--- config.mk ---
export PLATFORM = asap7
export DESIGN_NAME = rob_commit_buffer
export DESIGN_NICKNAME = d
export VERILOG_FILES = /design/src/rtl/rob_commit_buffer.sv
export SDC_FILE = /design/constraint.sdc
export NUM_CORES = 1
export LEC_CHECK = 0
export BUFFER_PORTS_ARGS = -buffer_cell BUFx2_ASAP7_75t_R
export CAP_MARGIN = 20
export CORE_MARGIN = 1
export CORE_UTILIZATION = 55
export CORNER = TC
export CTS_BUF_LIST = BUFx4_ASAP7_75t_R BUFx8_ASAP7_75t_R
export DETAILED_ROUTE_END_ITERATION = 8
export PLACE_DENSITY = 0.81
export SYNTH_ARGS = -nofsm -noshare
export SYNTH_HDL_FRONTEND = slang
export SYNTH_SLANG_ARGS = --single-unit
--- constraint.sdc ---
# times in ps, capacitances in fF
create_clock -name clk_i -period 525 [get_ports clk_i]
set_input_delay 52.5 -clock clk_i [delete_from_list [all_inputs] [get_ports clk_i]]
set_output_delay 52.5 -clock clk_i [all_outputs]
set_load 2 [all_outputs]
--- src/rtl/rob_commit_buffer.sv ---
// rob_commit_buffer: in-order reorder buffer with two out-of-order writeback ports and in-order single commit
module rob_commit_buffer #(
  parameter int ROB_ENTRY = 8,
  parameter int WORD_SIZE_P = 16,
  parameter int NUM_PHYS_REG = 32,
  parameter int NUM_FLAGS = 4,
  localparam int AW = $clog2(ROB_ENTRY),
  localparam int RW = $clog2(NUM_PHYS_REG)
) (
  input  logic                   clk_i,
  input  logic                   reset_i,
  input  logic                   flush_i,
  input  logic                   alloc_v_i,
  input  logic                   alloc_w_v_i,
  output logic                   alloc_ready_o,
  output logic [AW-1:0]          alloc_idx_o,
  input  logic                   wb0_v_i,
  input  logic [AW-1:0]          wb0_rob_dest_i,
  input  logic [RW-1:0]          wb0_reg_dest_i,
  input  logic [NUM_FLAGS-1:0]   wb0_flags_i,
  input  logic [WORD_SIZE_P-1:0] wb0_result_i,
  input  logic                   wb1_v_i,
  input  logic [AW-1:0]          wb1_rob_dest_i,
  input  logic [RW-1:0]          wb1_reg_dest_i,
  input  logic [NUM_FLAGS-1:0]   wb1_flags_i,
  input  logic [WORD_SIZE_P-1:0] wb1_result_i,
  output logic                   commit_v_o,
  input  logic                   commit_ready_i,
  output logic                   commit_w_v_o,
  output logic [RW-1:0]          commit_reg_dest_o,
  output logic [NUM_FLAGS-1:0]   commit_flags_o,
  output logic [WORD_SIZE_P-1:0] commit_result_o,
  output logic [AW:0]            count_o,
  output logic                   wb_err_o
);
  logic [ROB_ENTRY-1:0] busy, done, w_v;
  logic [RW-1:0] reg_dest [ROB_ENTRY];
  logic [NUM_FLAGS-1:0] flags [ROB_ENTRY];
  logic [WORD_SIZE_P-1:0] result [ROB_ENTRY];
  logic [AW-1:0] head, tail;
  logic alloc_fire, commit_fire, wb_same, wb0_ok, wb1_ok, wb_bad;
  always_comb begin
    alloc_ready_o = count_o != (AW+1)'(ROB_ENTRY);
    alloc_idx_o = tail;
    commit_v_o = busy[head] & done[head];
    commit_w_v_o = commit_v_o & w_v[head];
    commit_reg_dest_o = commit_v_o ? reg_dest[head] : '0;
    commit_flags_o = commit_v_o ? flags[head] : '0;
    commit_result_o = commit_v_o ? result[head] : '0;
    alloc_fire = alloc_v_i & alloc_ready_o;
    commit_fire = commit_v_o & commit_ready_i;
    wb_same = wb0_v_i & wb1_v_i & (wb0_rob_dest_i == wb1_rob_dest_i);
    wb0_ok = wb0_v_i & busy[wb0_rob_dest_i] & ~done[wb0_rob_dest_i];
    wb1_ok = wb1_v_i & ~wb_same & busy[wb1_rob_dest_i] & ~done[wb1_rob_dest_i];
    wb_bad = (wb0_v_i & ~wb0_ok) | (wb1_v_i & ~wb1_ok);
  end
  always_ff @(posedge clk_i) begin
    if (reset_i | flush_i) begin
      busy <= '0;
      done <= '0;
      head <= '0;
      tail <= '0;
      count_o <= '0;
      wb_err_o <= wb_err_o & ~reset_i;
    end else begin
      if (alloc_fire) begin
        busy[tail] <= 1'b1;
        done[tail] <= 1'b0;
        w_v[tail] <= alloc_w_v_i;
        tail <= tail + AW'(1);
      end
      if (commit_fire) begin
        busy[head] <= 1'b0;
        done[head] <= 1'b0;
        head <= head + AW'(1);
      end
      if (wb0_ok) begin
        done[wb0_rob_dest_i] <= 1'b1;
        reg_dest[wb0_rob_dest_i] <= wb0_reg_dest_i;
        flags[wb0_rob_dest_i] <= wb0_flags_i;
        result[wb0_rob_dest_i] <= wb0_result_i;
      end
      if (wb1_ok) begin
        done[wb1_rob_dest_i] <= 1'b1;
        reg_dest[wb1_rob_dest_i] <= wb1_reg_dest_i;
        flags[wb1_rob_dest_i] <= wb1_flags_i;
        result[wb1_rob_dest_i] <= wb1_result_i;
      end
      count_o <= count_o + (AW+1)'(alloc_fire) - (AW+1)'(commit_fire);
      wb_err_o <= wb_err_o | wb_bad;
    end
  end
endmodule

-- Word level (Yosys, flattened, before mapping)
Memories as Yosys holds them, arrays and structs flattened. A register that Yosys moved wholly into a read port is not among the register bits.
Index checks and enable logic that the tools add are counted.
- bits in registers: 35
- bits in latches: 0
- memory bits (writable): 200
- bits in read-only memories: 0
- bits of input ports: 64
- output and inout bits: 36
- word-level logic and storage cells: 110
- memories kept: 3
- memories (name ; words ; bits a word ; read ports ; clocked after Yosys merged registers in ; write ports ; line ; source):
    result ; 8 ; 16 ; 1 ; 1 ; 2 ; 39 ; logic [WORD_SIZE_P-1:0] result [ROB_ENTRY];
    reg_dest ; 8 ; 5 ; 1 ; 1 ; 2 ; 37 ; logic [RW-1:0] reg_dest [ROB_ENTRY];
    flags ; 8 ; 4 ; 1 ; 1 ; 2 ; 38 ; logic [NUM_FLAGS-1:0] flags [ROB_ENTRY];
- $add $sub $neg: 4
- $mul: 0
- divide/modulo/power cells: 0
- magnitude comparators: 8
- eq/ne operators: 2
- shift-type cells: 0
- mux-type cells: 49
- bitwise logic cells: 32
- reductions and logical operators: 5
- operators with widths (cell ; count):
    8-bit 2-to-1 mux ; 10
    8-bit bitwise AND ; 3
    8-bit bitwise OR ; 3
    1-bit binary-select mux with 3-bit select ; 7
    1-bit 2-to-1 mux ; 18
    3-bit 2-to-1 mux ; 6
    3-bit by 4-bit less-than comparator with 1-bit output, second input constant ; 4
    16-bit 2-to-1 mux ; 1
    8-bit NOT ; 2
    1-bit bitwise AND ; 14
    1-bit demux with 3-bit select ; 4
    3-bit by 1-bit >= comparator with 1-bit output, second input constant ; 4
    8-bit bitwise mux ; 1
    1-bit NOT ; 7
    3-bit by 1-bit adder with 3-bit output, second input constant ; 2
    5-bit 2-to-1 mux ; 1
    4-bit by 1-bit adder with 4-bit output ; 1
    1-bit logical AND ; 4
    4-bit 2-to-1 mux ; 1
    4-bit inequality test, second input constant ; 1
    4-bit by 1-bit subtractor with 4-bit output ; 1
    3-bit equality test ; 1
    1-bit bitwise OR ; 3
    2-bit AND reduction ; 1

-- Logic depth before layout (Yosys ltp)
Gate-level depths: netlist (run 1).
- depth in word-level cells: 16
- gate-level depth with buffers: 12
- gate-level depth less buffers: 10

-- Worst setup path before layout (run 1)
No wires, ideal clock.
- path type: register -> register
- start point: register head[0]
- end point: register count_o[2]
- library setup time: 17.3 ps
- arrival: 406.5 ps
- data required time: 507.7 ps
- setup slack: 101.2 ps
- stages on the path, launching flop included: 13
- path buffers: 2
- clock period less this slack: 423.8 ps
- path through: DFFHQNx1 INVx1 BUFx2 AO211x2 AO221x1 AO21x1 BUFx2 XOR2x2 OR2x2 FAx1 XNOR2x2 XNOR2x2 AND2x2
- word-level cells in the longest chain between the ends: 5
- elaborated cells between the ends (all ways): 7
- those cells by class: add/sub: 1; mux: 4; bitwise: 2
- RTL lines (what ; line ; source):
    start: declaration ; 40 ; logic [AW-1:0] head, tail;
    start signal: assignment ; 75 ; head <= head + AW'(1);
    1-bit binary-select mux with 3-bit select ; 45 ; commit_v_o = busy[head] & done[head];
    1-bit 2-to-1 mux (not written as such) ; 45 ;
    1-bit bitwise AND * ; 45 ;
    1-bit bitwise AND * ; 51 ; commit_fire = commit_v_o & commit_ready_i;
    4-bit by 1-bit subtractor with 4-bit output * ; 89 ; count_o <= count_o + (AW+1)'(alloc_fire) - (AW+1)'(commit_fire);
    end signal: assignment ; 89 ;
    end: declaration ; 33 ; output logic [AW:0] count_o,
Every way passes the cells marked *; elsewhere a longest branch is shown, timed or not. The select of a mux whose other input is x is not followed.
A chain may end at the register's enable or synchronous reset.

==> results.yml, run 1 <==
sta:
  fin_tns_setup_ps: 0
  final-setup-viol-count: 0
  slew_headroom_pct: 25.6
  report.final.hold_viol_count: 0
  fin_worst_skew_ps: 8.52
  post-route-period-util_pct: 94.6
  final_max_slew_viol_count: 0
  fmax_mhz: 2010
  worstMarginPinSlew_ps: 238
  period_needed_ps: 497
  grt_setup_unrepaired: "false"
final_layout:
  nFillCells: 1849
  sequential_cell_area_um2: 69.4
  layout-drive-gt1-share_pct: 35.7
  final_nets: 1836
  n_antenna_cell: 0
  area_delta_synth_final_pct: 8.71
  multi_input_comb_area_um2: 115
  final_util_pct: 60.4
setup_path:
  timing_worst_setup_path_type: "reg2out"
  reg2reg_slack_ps: 96
  biggest_fanout_along_the_worst_timing_path: 97
  timing.rr.start: "head[0]"
  worstRegToRegCells: 10
  crit_path_end_kind: "output port"
  timing.critical_path.arrival_ps: 444
  worstSetupEndpoint: "commit_reg_dest_o[1]"
  timing.critical_path.required_ps: 473
  critPathLaunchType: "register"
  regToRegEndpoint: "count_o[2]"
worst_hold_path:
  path_class_of_the_lowest_slack_min_delay_path: "in2reg"
grt:
  global_routing_m2_resource_utilization_pct: 30.5
  m4_usage_pct: 3.03
  grt_max_degree: 98
  leftover_overflow_at_the_end_of_global_routing: 0
  grt_first_pass_wirelength_um: 7600
  total_track_usage_pct: 12.8
  busiest_layer: "M2"
  m3_track_usage_gr_pct: 26.5
  number_of_global_route_vias_before_repair: 14500
logic_synthesis:
  postSynth.topFlopCell: "DFFHQNx1"
  ys_warn_count: 1
  yosys.cell_count.top_type: "DFFHQNx1"
  synth_top_cell_area_share_pct: 33.8
  number_of_nets_produced_by_synthesis: 1731
  sequential_fraction_of_the_synthesis_area_pct: 33.8
  post-synth-top-area-cell: "DFFHQNx1"
  synth_top_cells_by_count: "DFFHQNx1 (238), INVx1 (235), NAND2x1 (150)"
  postSynthCellCount: 1666
  async_flop_share_pct: 0
  synth_seq_cells: 238
  post_synth_main_area_contributors: "DFFHQNx1 (34%), OA211x2 (7.8%), NAND2x1 (6.4%), AO21x1 (5.2%), INVx1 (5.0%)"
  cell_area_after_technology_mapping_um2: 205
  post_synthesis_cell_type_count: 41
  synthesis.area_per_instance_um2: 0.123
place:
  place.detailed.hpwl_um: 3140
  place_congestion: 0.593
  portbufs: 99
floorplan:
  num_io_pins: 100
  rows: 71
  die_area_um2: 455
  floorplan.die.height_um: 21.3
  start_util_pct: 55.6
  core-area_um2: 370
  die_width_um: 21.3
drt:
  detailedRoute.firstIterationViolations: 473
  drt_first_pass_iters: 4
  wirelength_um: 4990
  detailroute.wirelength.m3_um: 2420
  post_drt_wl_per_cell_um: 2.58
  drc_violations_left: 0
  m4_length_um: 746
  m2_routed_length_um: 1710
  ant_nets: 0
  via_per_inst: 8.44
  vias: 16300
power:
  max-vdd-ir-drop_v: 0.00234
  power.clock.fraction_pct: 34.4
  swShare_pct: 24.4
  cellLeakagePower_nw: 219
  p_int_mw: 1.04
  share_seq_of_total_power_pct: 48.7
  power_per_cell_area_nw_per_um2: 6180
  power.combinational.fraction_pct: 16.9
  p_switching_mw: 0.336
run:
  max_cap_viol_count: 0
cts:
  cts-root-buf: "BUFx4"
  num_clock_sinks: 238
  clk_pin_slew_worst_paths_ps: 17
  clock_tree.buffer_depth: 3
  tritoncts: "built"
  h_tree_depth: 1
  cts_buffers: 29
  worstSkewPairLatency_ps: 101
  post_cts_resized: 0
status:
  outcome: "completed"
sequential cells by signal, summed over array words and instances (netlist names), named ones only:
signal and cells:
alloc_idx_o 3, result 128, wb_err_o 1, count_o 4, flags 32, w_v 8
done 8, busy 8, reg_dest 40, head 3
area by class of cell:
| class | instances | area share, % |
|---|---|---|
| Clock buffer | 47 | 3.39 |
| Clock inverter | 5 | 0.150 |
| Inverter | 236 | 4.63 |
| Multi-Input combinational cell | 1053 | 51.4 |
| Sequential cell | 238 | 31.1 |
| Tap cell | 142 | 1.85 |
| Timing Repair Buffer | 213 | 7.45 |
power groups by stage:
| stage | Sequential, mW | Combinational [mW] | Clock [mW] |
|---|---|---|---|
| after CTS | 0.672 | 0.229 | 0.473 |
| after global placement | 0.689 | 0.217 | 0 |
| after global routing | 0.674 | 0.244 | 0.494 |
| final | 0.672 | 0.233 | 0.475 |
| after detailed placement | 0.690 | 0.220 | 0 |
| after floorplan | 0.686 | 0.190 | 0 |
metrics by stage:
step | instance area [um^2] | std cells | power (mW) | hold slack (ps) | setup slack [ps]
2_1_floorplan | 205 | 1666 | 0.876 | 47.4 | 101
4_1_cts | 222 | 1916 | 1.37 | 0.0463 | 34.9
6_report | 223 | 1934 | 1.38 | 4.05 | 28.2
3_5_place_dp | 210 | 1804 | 0.910 | 52.7 | 73.3
3_3_place_gp | 210 | 1804 | 0.906 | 51.9 | 78.3
5_1_grt | 223 | 1934 | 1.41 | 0.0287 | 19.2
worst max-delay path: stages (launching register included):
cell and delay [ps]:
DFFHQNx3 76, BUFx10 37, OA211x2 73, OR3x1 31, OA211x2 37, BUFx2 23
cell usage in the layout (no fill, tap or decap), types with 2 or more instances in the layout:
cell type,instances
AND2x2,75
AND3x1,78
AND4x1,11
AND5x1,9
AND5x2,2
AO211x2,8
AO21x1,123
AO221x1,27
AO222x2,42
AO22x1,40
AO32x1,2
AOI21x1,56
BUFx10,2
BUFx2,177
BUFx3,28
BUFx4,9
BUFx6f,6
BUFx8,38
DFFHQNx1,237
INVx1,235
INVx2,5
NAND2x1,150
NAND3x1,2
NOR2x1,82
NOR3x1,6
OA211x2,137
OA21x2,42
OA22x2,2
OA31x2,39
OA33x2,3
OAI21x1,7
OR2x2,13
OR3x1,74
OR4x1,8
XNOR2x2,7
layer usage:
layer  share of wire (%)  up-vias
M5                   2.4        0
M3                    48     1428
M2                    34     8727
M7                     0        -
M4                    15      138
M6                     0        0
M1                     -     6039
kinds of logic (layout without fill, tap and decap cells):
group | count (synthesis) | count (layout) | synth area share [%]
DFF | 238 | 238 | 33.8
AOI/OAI and AO/OA | 532 | 532 | 32.6
and+or+nand+nor | 512 | 512 | 22.6
buffers and inverters | 375 | 501 | 10.3
adders and majority gates | 1 | 1 | 0.0994
xor gates and xnor gates | 8 | 8 | 0.625
worst min-delay path by stage:
stage	from	end	slack [ps]	cells past startpoint
finish	wb1_result_i[9]	result[0][9]	4	3
global route	wb1_result_i[1]	result[6][1]	0.03	3
CTS	alloc_w_v_i	w_v[0]	0.05	3
detailed placement	wb_err_o	wb_err_o	53	1
global placement	wb_err_o	wb_err_o	52	1
floorplan	reset_i	wb_err_o	47	1
what timing repair did:
action / 4_1_cts / 5_1_grt
setup buffers: 0 / 0
hold endpoints to repair: 145 / 23
hold buffers: 60 / 18
(Power assumes the default switching activity.)
==> run 2: changes to the inputs <==
- ABC_AREA: not set -> 1
- CORE_UTILIZATION: 55 -> 45
- PLACE_DENSITY: 0.81 -> 0.7
- RECOVER_POWER: not set -> 50
==> results.yml, run 2 <==
status:
  outcome: "completed"
place:
  place_congestion: 0.610
  preCtsSetupSlack_ps: 60.5
  portbufs: 99
  dpl.cell_count: 2413
  place.detailed.hpwl_um: 4920
final_layout:
  layout-drive-gt1-share_pct: 12.5
  largest_reg_flops: 128
  area_delta_synth_final_pct: 5.18
  nFillCells: 2977
  leading_cell_type_in_the_layout_fill_and_taps_excluded: "AOI21x1"
  max_flop_register: "result"
  n_antenna_cell: 0
  final_cell_mix: "AOI21x1 (300), AO21x1 (293), INVx1 (277), DFFHQNx1 (236), NOR2x1 (222)"
  final_nets: 2362
  multi_input_comb_area_um2: 165
  final-instance-count-excl-fill: 2490
  final_util_pct: 47.7
  reg.largest.list: "result x128, reg_dest x40, flags x32"
  sequential_cell_area_um2: 69.4
grt:
  total_track_usage_pct: 13.1
  leftover_overflow_at_the_end_of_global_routing: 0
  grt_first_pass_wirelength_um: 11200
  number_of_global_route_vias_before_repair: 19100
  grt_max_degree: 101
floorplan:
  die_area_um2: 685
  rows: 89
  num_io_pins: 100
  floorplan.die.height_um: 26.2
  core-area_um2: 580
  die_width_um: 26.2
  start_util_pct: 45.3
logic_synthesis:
  number_of_nets_produced_by_synthesis: 2328
  yosys.cell_count.top_type: "AOI21x1"
  post_synth_main_area_contributors: "DFFHQNx1 (26%), AOI21x1 (13%), NAND3x1 (11%), AO21x1 (9.7%), OAI21x1 (7.3%)"
  synth_top_cells_by_count: "AOI21x1 (300), AO21x1 (293), INVx1 (281)"
  ys_warn_count: 1
  postSynthCellCount: 2263
  sequential_fraction_of_the_synthesis_area_pct: 26.4
  post_synthesis_cell_type_count: 30
  async_flop_share_pct: 0
  synthesis.area_per_instance_um2: 0.116
  synth_top_cell_area_share_pct: 26.4
  postSynth.topFlopCell: "DFFHQNx1"
  cell_area_after_technology_mapping_um2: 263
  synth_seq_cells: 238
  post-synth-top-area-cell: "DFFHQNx1"
sta:
  grt_setup_unrepaired: "false"
  fin_tns_setup_ps: 0
  fmax_mhz: 1990
  post-route-period-util_pct: 95.7
  final_max_slew_viol_count: 0
  report.final.hold_viol_count: 0
  final_critical_path_setup_slack_ps: 22.5
  final-setup-viol-count: 0
  fin_worst_skew_ps: 5.28
  worstMarginPinSlew_ps: 264
  slew_headroom_pct: 17.5
  period_needed_ps: 503
power:
  max-vdd-ir-drop_v: 0.00167
  power_mw: 1.17
  power_per_cell_area_nw_per_um2: 4240
  cellLeakagePower_nw: 258
cts:
  cts_buffers: 30
  tritoncts: "built"
  worstSkewPairLatency_ps: 87
  h_tree_depth: 1
  clock_tree.buffer_depth: 3
  cts-root-buf: "BUFx8"
  num_clock_sinks: 238
  clk_pin_slew_worst_paths_ps: 16
setup_path:
  critPathLaunchType: "register"
  worstSetupEndpoint: "commit_result_o[9]"
  timing.critical_path.arrival_ps: 450
  timing.critical_path.cells: "INVx2 -> OAI21x1 -> AOI21x1 -> NOR2x1 -> NOR2x1 -> INVx2 -> BUFx6f -> AOI21x1 -> BUFx2"
  slowest_stage: "DFFHQNx1"
  worstRegToRegCells: 11
  timing.critical_path.required_ps: 473
  timing_worst_setup_path_type: "reg2out"
  biggest_fanout_along_the_worst_timing_path: 26
  regToRegEndpoint: "flags[4][3]"
  crit_path_end_kind: "output port"
  reg2reg_slack_ps: 31
  startpoint: "head[1]"
  critPathMaxStageDelay_ps: 81
  timing.rr.start: "done[3]"
drt:
  drc_violations_left: 0
  via_per_inst: 8.50
  vias: 21200
  wirelength_um: 7540
  detailedRoute.firstIterationViolations: 474
  ant_nets: 0
  post_drt_wl_per_cell_um: 3.03
  drt_first_pass_iters: 6
run:
  max_cap_viol_count: 0
worst_hold_path:
  path_class_of_the_lowest_slack_min_delay_path: "in2reg"
-- run 2: cell types whose count changed after synthesis, moves of 51 or more --
cell | previous run | this run
AND3x1 | 78 | 27
AND4x1 | 11 | 164
BUFx2 | 120 | 192
NOR2x1 | 82 | 216
AND2x2 | 75 | 7
OA211x2 | 137 | 1
OR3x1 | 74 | 14
OAI21x1 | 7 | 165
AO21x1 | 123 | 293
NAND3x1 | 2 | 180
AOI21x1 | 56 | 300
-- run 2: area by class of cell --
cell class                 instances  share of cell area [%]
timing repair buffer             212                    6.33
tap                              178                    1.88
clock buffer                      47                    2.66
multi-input combinational       1532                    59.5
inverter                         283                    4.51
sequential                       238                    25.1
-- run 2: cell families after synthesis --
logic type,after synthesis,share of synthesized area (%)
buffers and inverters,493,10.8
and+or+nand+nor,759,31.5
DFF,238,26.4
xor gates and xnor gates,5,0.305
adders and majority gates,1,0.0776
AOI/OAI and AO/OA,767,30.9
-- run 2: per-stage QoR --
stage,hold WS (ps),area (um^2)
2_1_floorplan,56.9,263
3_3_place_gp,60.4,268
3_5_place_dp,60.5,268
4_1_cts,0.00987,277
5_1_grt,0.159,277
6_report,4.14,277
-- run 2: per-layer routing --
layer	routed length, um	GRT usage [%]	up-vias
M1	-	-	7707
M2	2510	29.8	11400
M3	3670	27.1	1844
M4	1130	4.22	179
M5	184	2.17	15
M6	26	0.378	15
M7	17	0.264	-
-- run 2: repair_timing --
| action | in CTS | in global routing |
|---|---|---|
| setup endpoints to repair | 0 | 2 |
| setup buffers | 0 | 0 |
| hold endpoints to repair | 30 | 1 |
| hold buffers | 29 | 1 |
| gates resized for setup | 0 | 1 |
-- run 2: power breakdown --
group | internal, mW | switching, mW
Clock | 0.264 | 0.202
Sequential | 0.563 | 0.00856
Combinational | 0.0527 | 0.0832
-- run 2: worst min path at each step --
stage               slack (ps)       endpoint        startpoint  cells after the start
floorplan                   57        busy[5]           busy[5]                      1
global placement            60        busy[5]           busy[5]                      1
detailed placement          60        busy[5]           busy[5]                      1
CTS                       0.01  result[5][13]  wb1_result_i[13]                      3
global route               0.2   result[2][5]   wb0_result_i[5]                      3
finish                       4   result[2][5]   wb0_result_i[5]                      3
-- run 2: worst max-delay path, delay by kind of cell, from the launching register on --
| kind | cells | cell delay (ps) |
|---|---|---|
| buffers and inverters | 4 | 115 |
| flip-flops | 1 | 81 |
| AO/OA/AOI/OAI | 3 | 74 |
| AND/OR/NAND/NOR | 2 | 53 |
==> run 3: changes to the inputs <==
- ABC_AREA: 1 -> not set
==> results.yml, run 3 (synthesized netlist as in run 1, its figures left out) <==
power:
  power_per_cell_area_nw_per_um2: 6300
  cellLeakagePower_nw: 214
  power_mw: 1.38
  max-vdd-ir-drop_v: 0.00203
grt:
  number_of_global_route_vias_before_repair: 14100
  grt_first_pass_wirelength_um: 7760
  leftover_overflow_at_the_end_of_global_routing: 0
  total_track_usage_pct: 11.2
  grt_max_degree: 71
cts:
  cts-root-buf: "BUFx8"
  worstSkewPairLatency_ps: 87
  clock_tree.buffer_depth: 3
  tritoncts: "built"
  num_clock_sinks: 238
  h_tree_depth: 1
  cts_buffers: 29
  clk_pin_slew_worst_paths_ps: 16
  cts.repair_timing.setup_buffer_count: 0
sta:
  slew_headroom_pct: 11.6
  hold_slack_ps: 2.68
  fin_tns_setup_ps: 0
  worstMarginPinSlew_ps: 283
  final_critical_path_setup_slack_ps: 20.4
  period_needed_ps: 505
  final-setup-viol-count: 0
  grt_setup_unrepaired: "false"
  fin_worst_skew_ps: 5.09
  report.final.hold_viol_count: 0
  fmax_mhz: 1980
  final_max_slew_viol_count: 0
  post-route-period-util_pct: 96.1
setup_path:
  regToRegEndpoint: "flags[7][3]"
  worstPathBufferInverterCount: 3
  timing.rr.start: "done[2]"
  critPathMaxStageDelay_ps: 63
  timing.critical_path.arrival_ps: 452
  critPathLaunchType: "register"
  crit_path_end_kind: "output port"
  worstRegToRegCells: 7
  timing_worst_setup_path_type: "reg2out"
  path_delay_family: "compound AO/OA/AOI/OAI gates"
  reg2reg_slack_ps: 39
  timing.critical_path.required_ps: 473
  slowest_stage: "OA211x2"
  timing.critical_path.cells: "INVx1 -> AO211x2 -> AO221x1 -> NAND2x1 -> BUFx3 -> OA211x2 -> BUFx2"
  biggest_fanout_along_the_worst_timing_path: 28
drt:
  post_drt_wl_per_cell_um: 2.71
  vias: 16100
  drt_first_pass_iters: 4
  ant_nets: 0
  drc_violations_left: 0
  wirelength_um: 5170
  detailedRoute.firstIterationViolations: 481
  via_per_inst: 8.45
place:
  preCtsSetupSlack_ps: 66.0
  portbufs: 99
  place.detailed.hpwl_um: 3230
  dpl.cell_count: 1816
  place_area_um2: 210
  place_congestion: 0.567
floorplan:
  num_io_pins: 100
  rows: 78
  start_util_pct: 45.7
  core-area_um2: 449
  floorplan.die.height_um: 23.4
  die_width_um: 23.4
  die_area_um2: 546
final_layout:
  final_nets: 1790
  area_delta_synth_final_pct: 7.03
  largest_reg_flops: 128
  final_cell_mix: "DFFHQNx1 (237), INVx1 (235), NAND2x1 (150), BUFx2 (139), OA211x2 (137)"
  reg.largest.list: "result x128, reg_dest x40, flags x32"
  max_flop_register: "result"
  final_design_area_no_fill_um2: 220
  n_antenna_cell: 0
  nFillCells: 2257
  layout-drive-gt1-share_pct: 33.9
  leading_cell_type_in_the_layout_fill_and_taps_excluded: "DFFHQNx1"
  final-instance-count-excl-fill: 1903
  final_util_pct: 48.9
worst_hold_path:
  holdPathEnd: "reg_dest[0][3]"
  min_delay_path_depth: 2
  hold_path.startpoint: "wb0_reg_dest_i[3]"
  path_class_of_the_lowest_slack_min_delay_path: "in2reg"
status:
  outcome: "completed"
run:
  max_cap_viol_count: 0
run 3: worst max path at each step:
| stage | startpoint | endpoint | cells past startpoint | slack [ps] |
|---|---|---|---|---|
| 3_5_place_dp | wb0_rob_dest_i[2] | result[5][2] | 9 | 66 |
| 4_1_cts | head[0] | commit_result_o[15] | 7 | 25 |
| 2_1_floorplan | head[0] | count_o[2] | 12 | 101 |
| 3_3_place_gp | wb0_rob_dest_i[2] | result[5][0] | 9 | 62 |
| 6_report | head[0] | commit_result_o[3] | 7 | 20 |
| 5_1_grt | head[0] | commit_result_o[3] | 7 | 8 |
run 3: routing by layer:
layer  routed length (um)  share of wire (%)  up-vias  GRT usage [%]
M4                    620                 12      137           2.57
M6                      0                  0        0              0
M3                   2380                 46     1121           21.7
M1                      -                  -     5948              -
M7                      0                  0        -              0
M2                   2000                 39     8879           27.8
M5                    166                3.2        0           2.38
run 3: cell type report:
class	count	area (um^2)	area share [%]
Inverter	236	10.3	4.70
Multi-Input combinational cell	1053	115	52.1
Timing Repair Buffer	167	12.9	5.88
Clock inverter	2	0.131	0.0597
Tap cell	156	4.55	2.07
Sequential cell	238	69.4	31.6
Clock buffer	51	7.98	3.63
run 3: worst reg2reg max path: cells and delay by family, from the launching register on:
family	cells	stage delay [ps]
AO/OA/AOI/OAI	3	155
buffers and inverters	1	128
AND/OR/NAND/NOR	3	119
flip-flops	1	70
run 3: timing repair:
action	CTS	global route
resized for setup	0	0
endpoints found under the hold margin	41	6
endpoints found under the setup margin	0	0
hold buffers	28	6
run 3: power by group:
part | total (mW) | internal, mW | switching (mW)
registers | 0.672 | 0.636 | 0.0358
clock network | 0.487 | 0.288 | 0.199
logic | 0.226 | 0.128 | 0.0976
total | 1.38 | 1.05 | 0.332
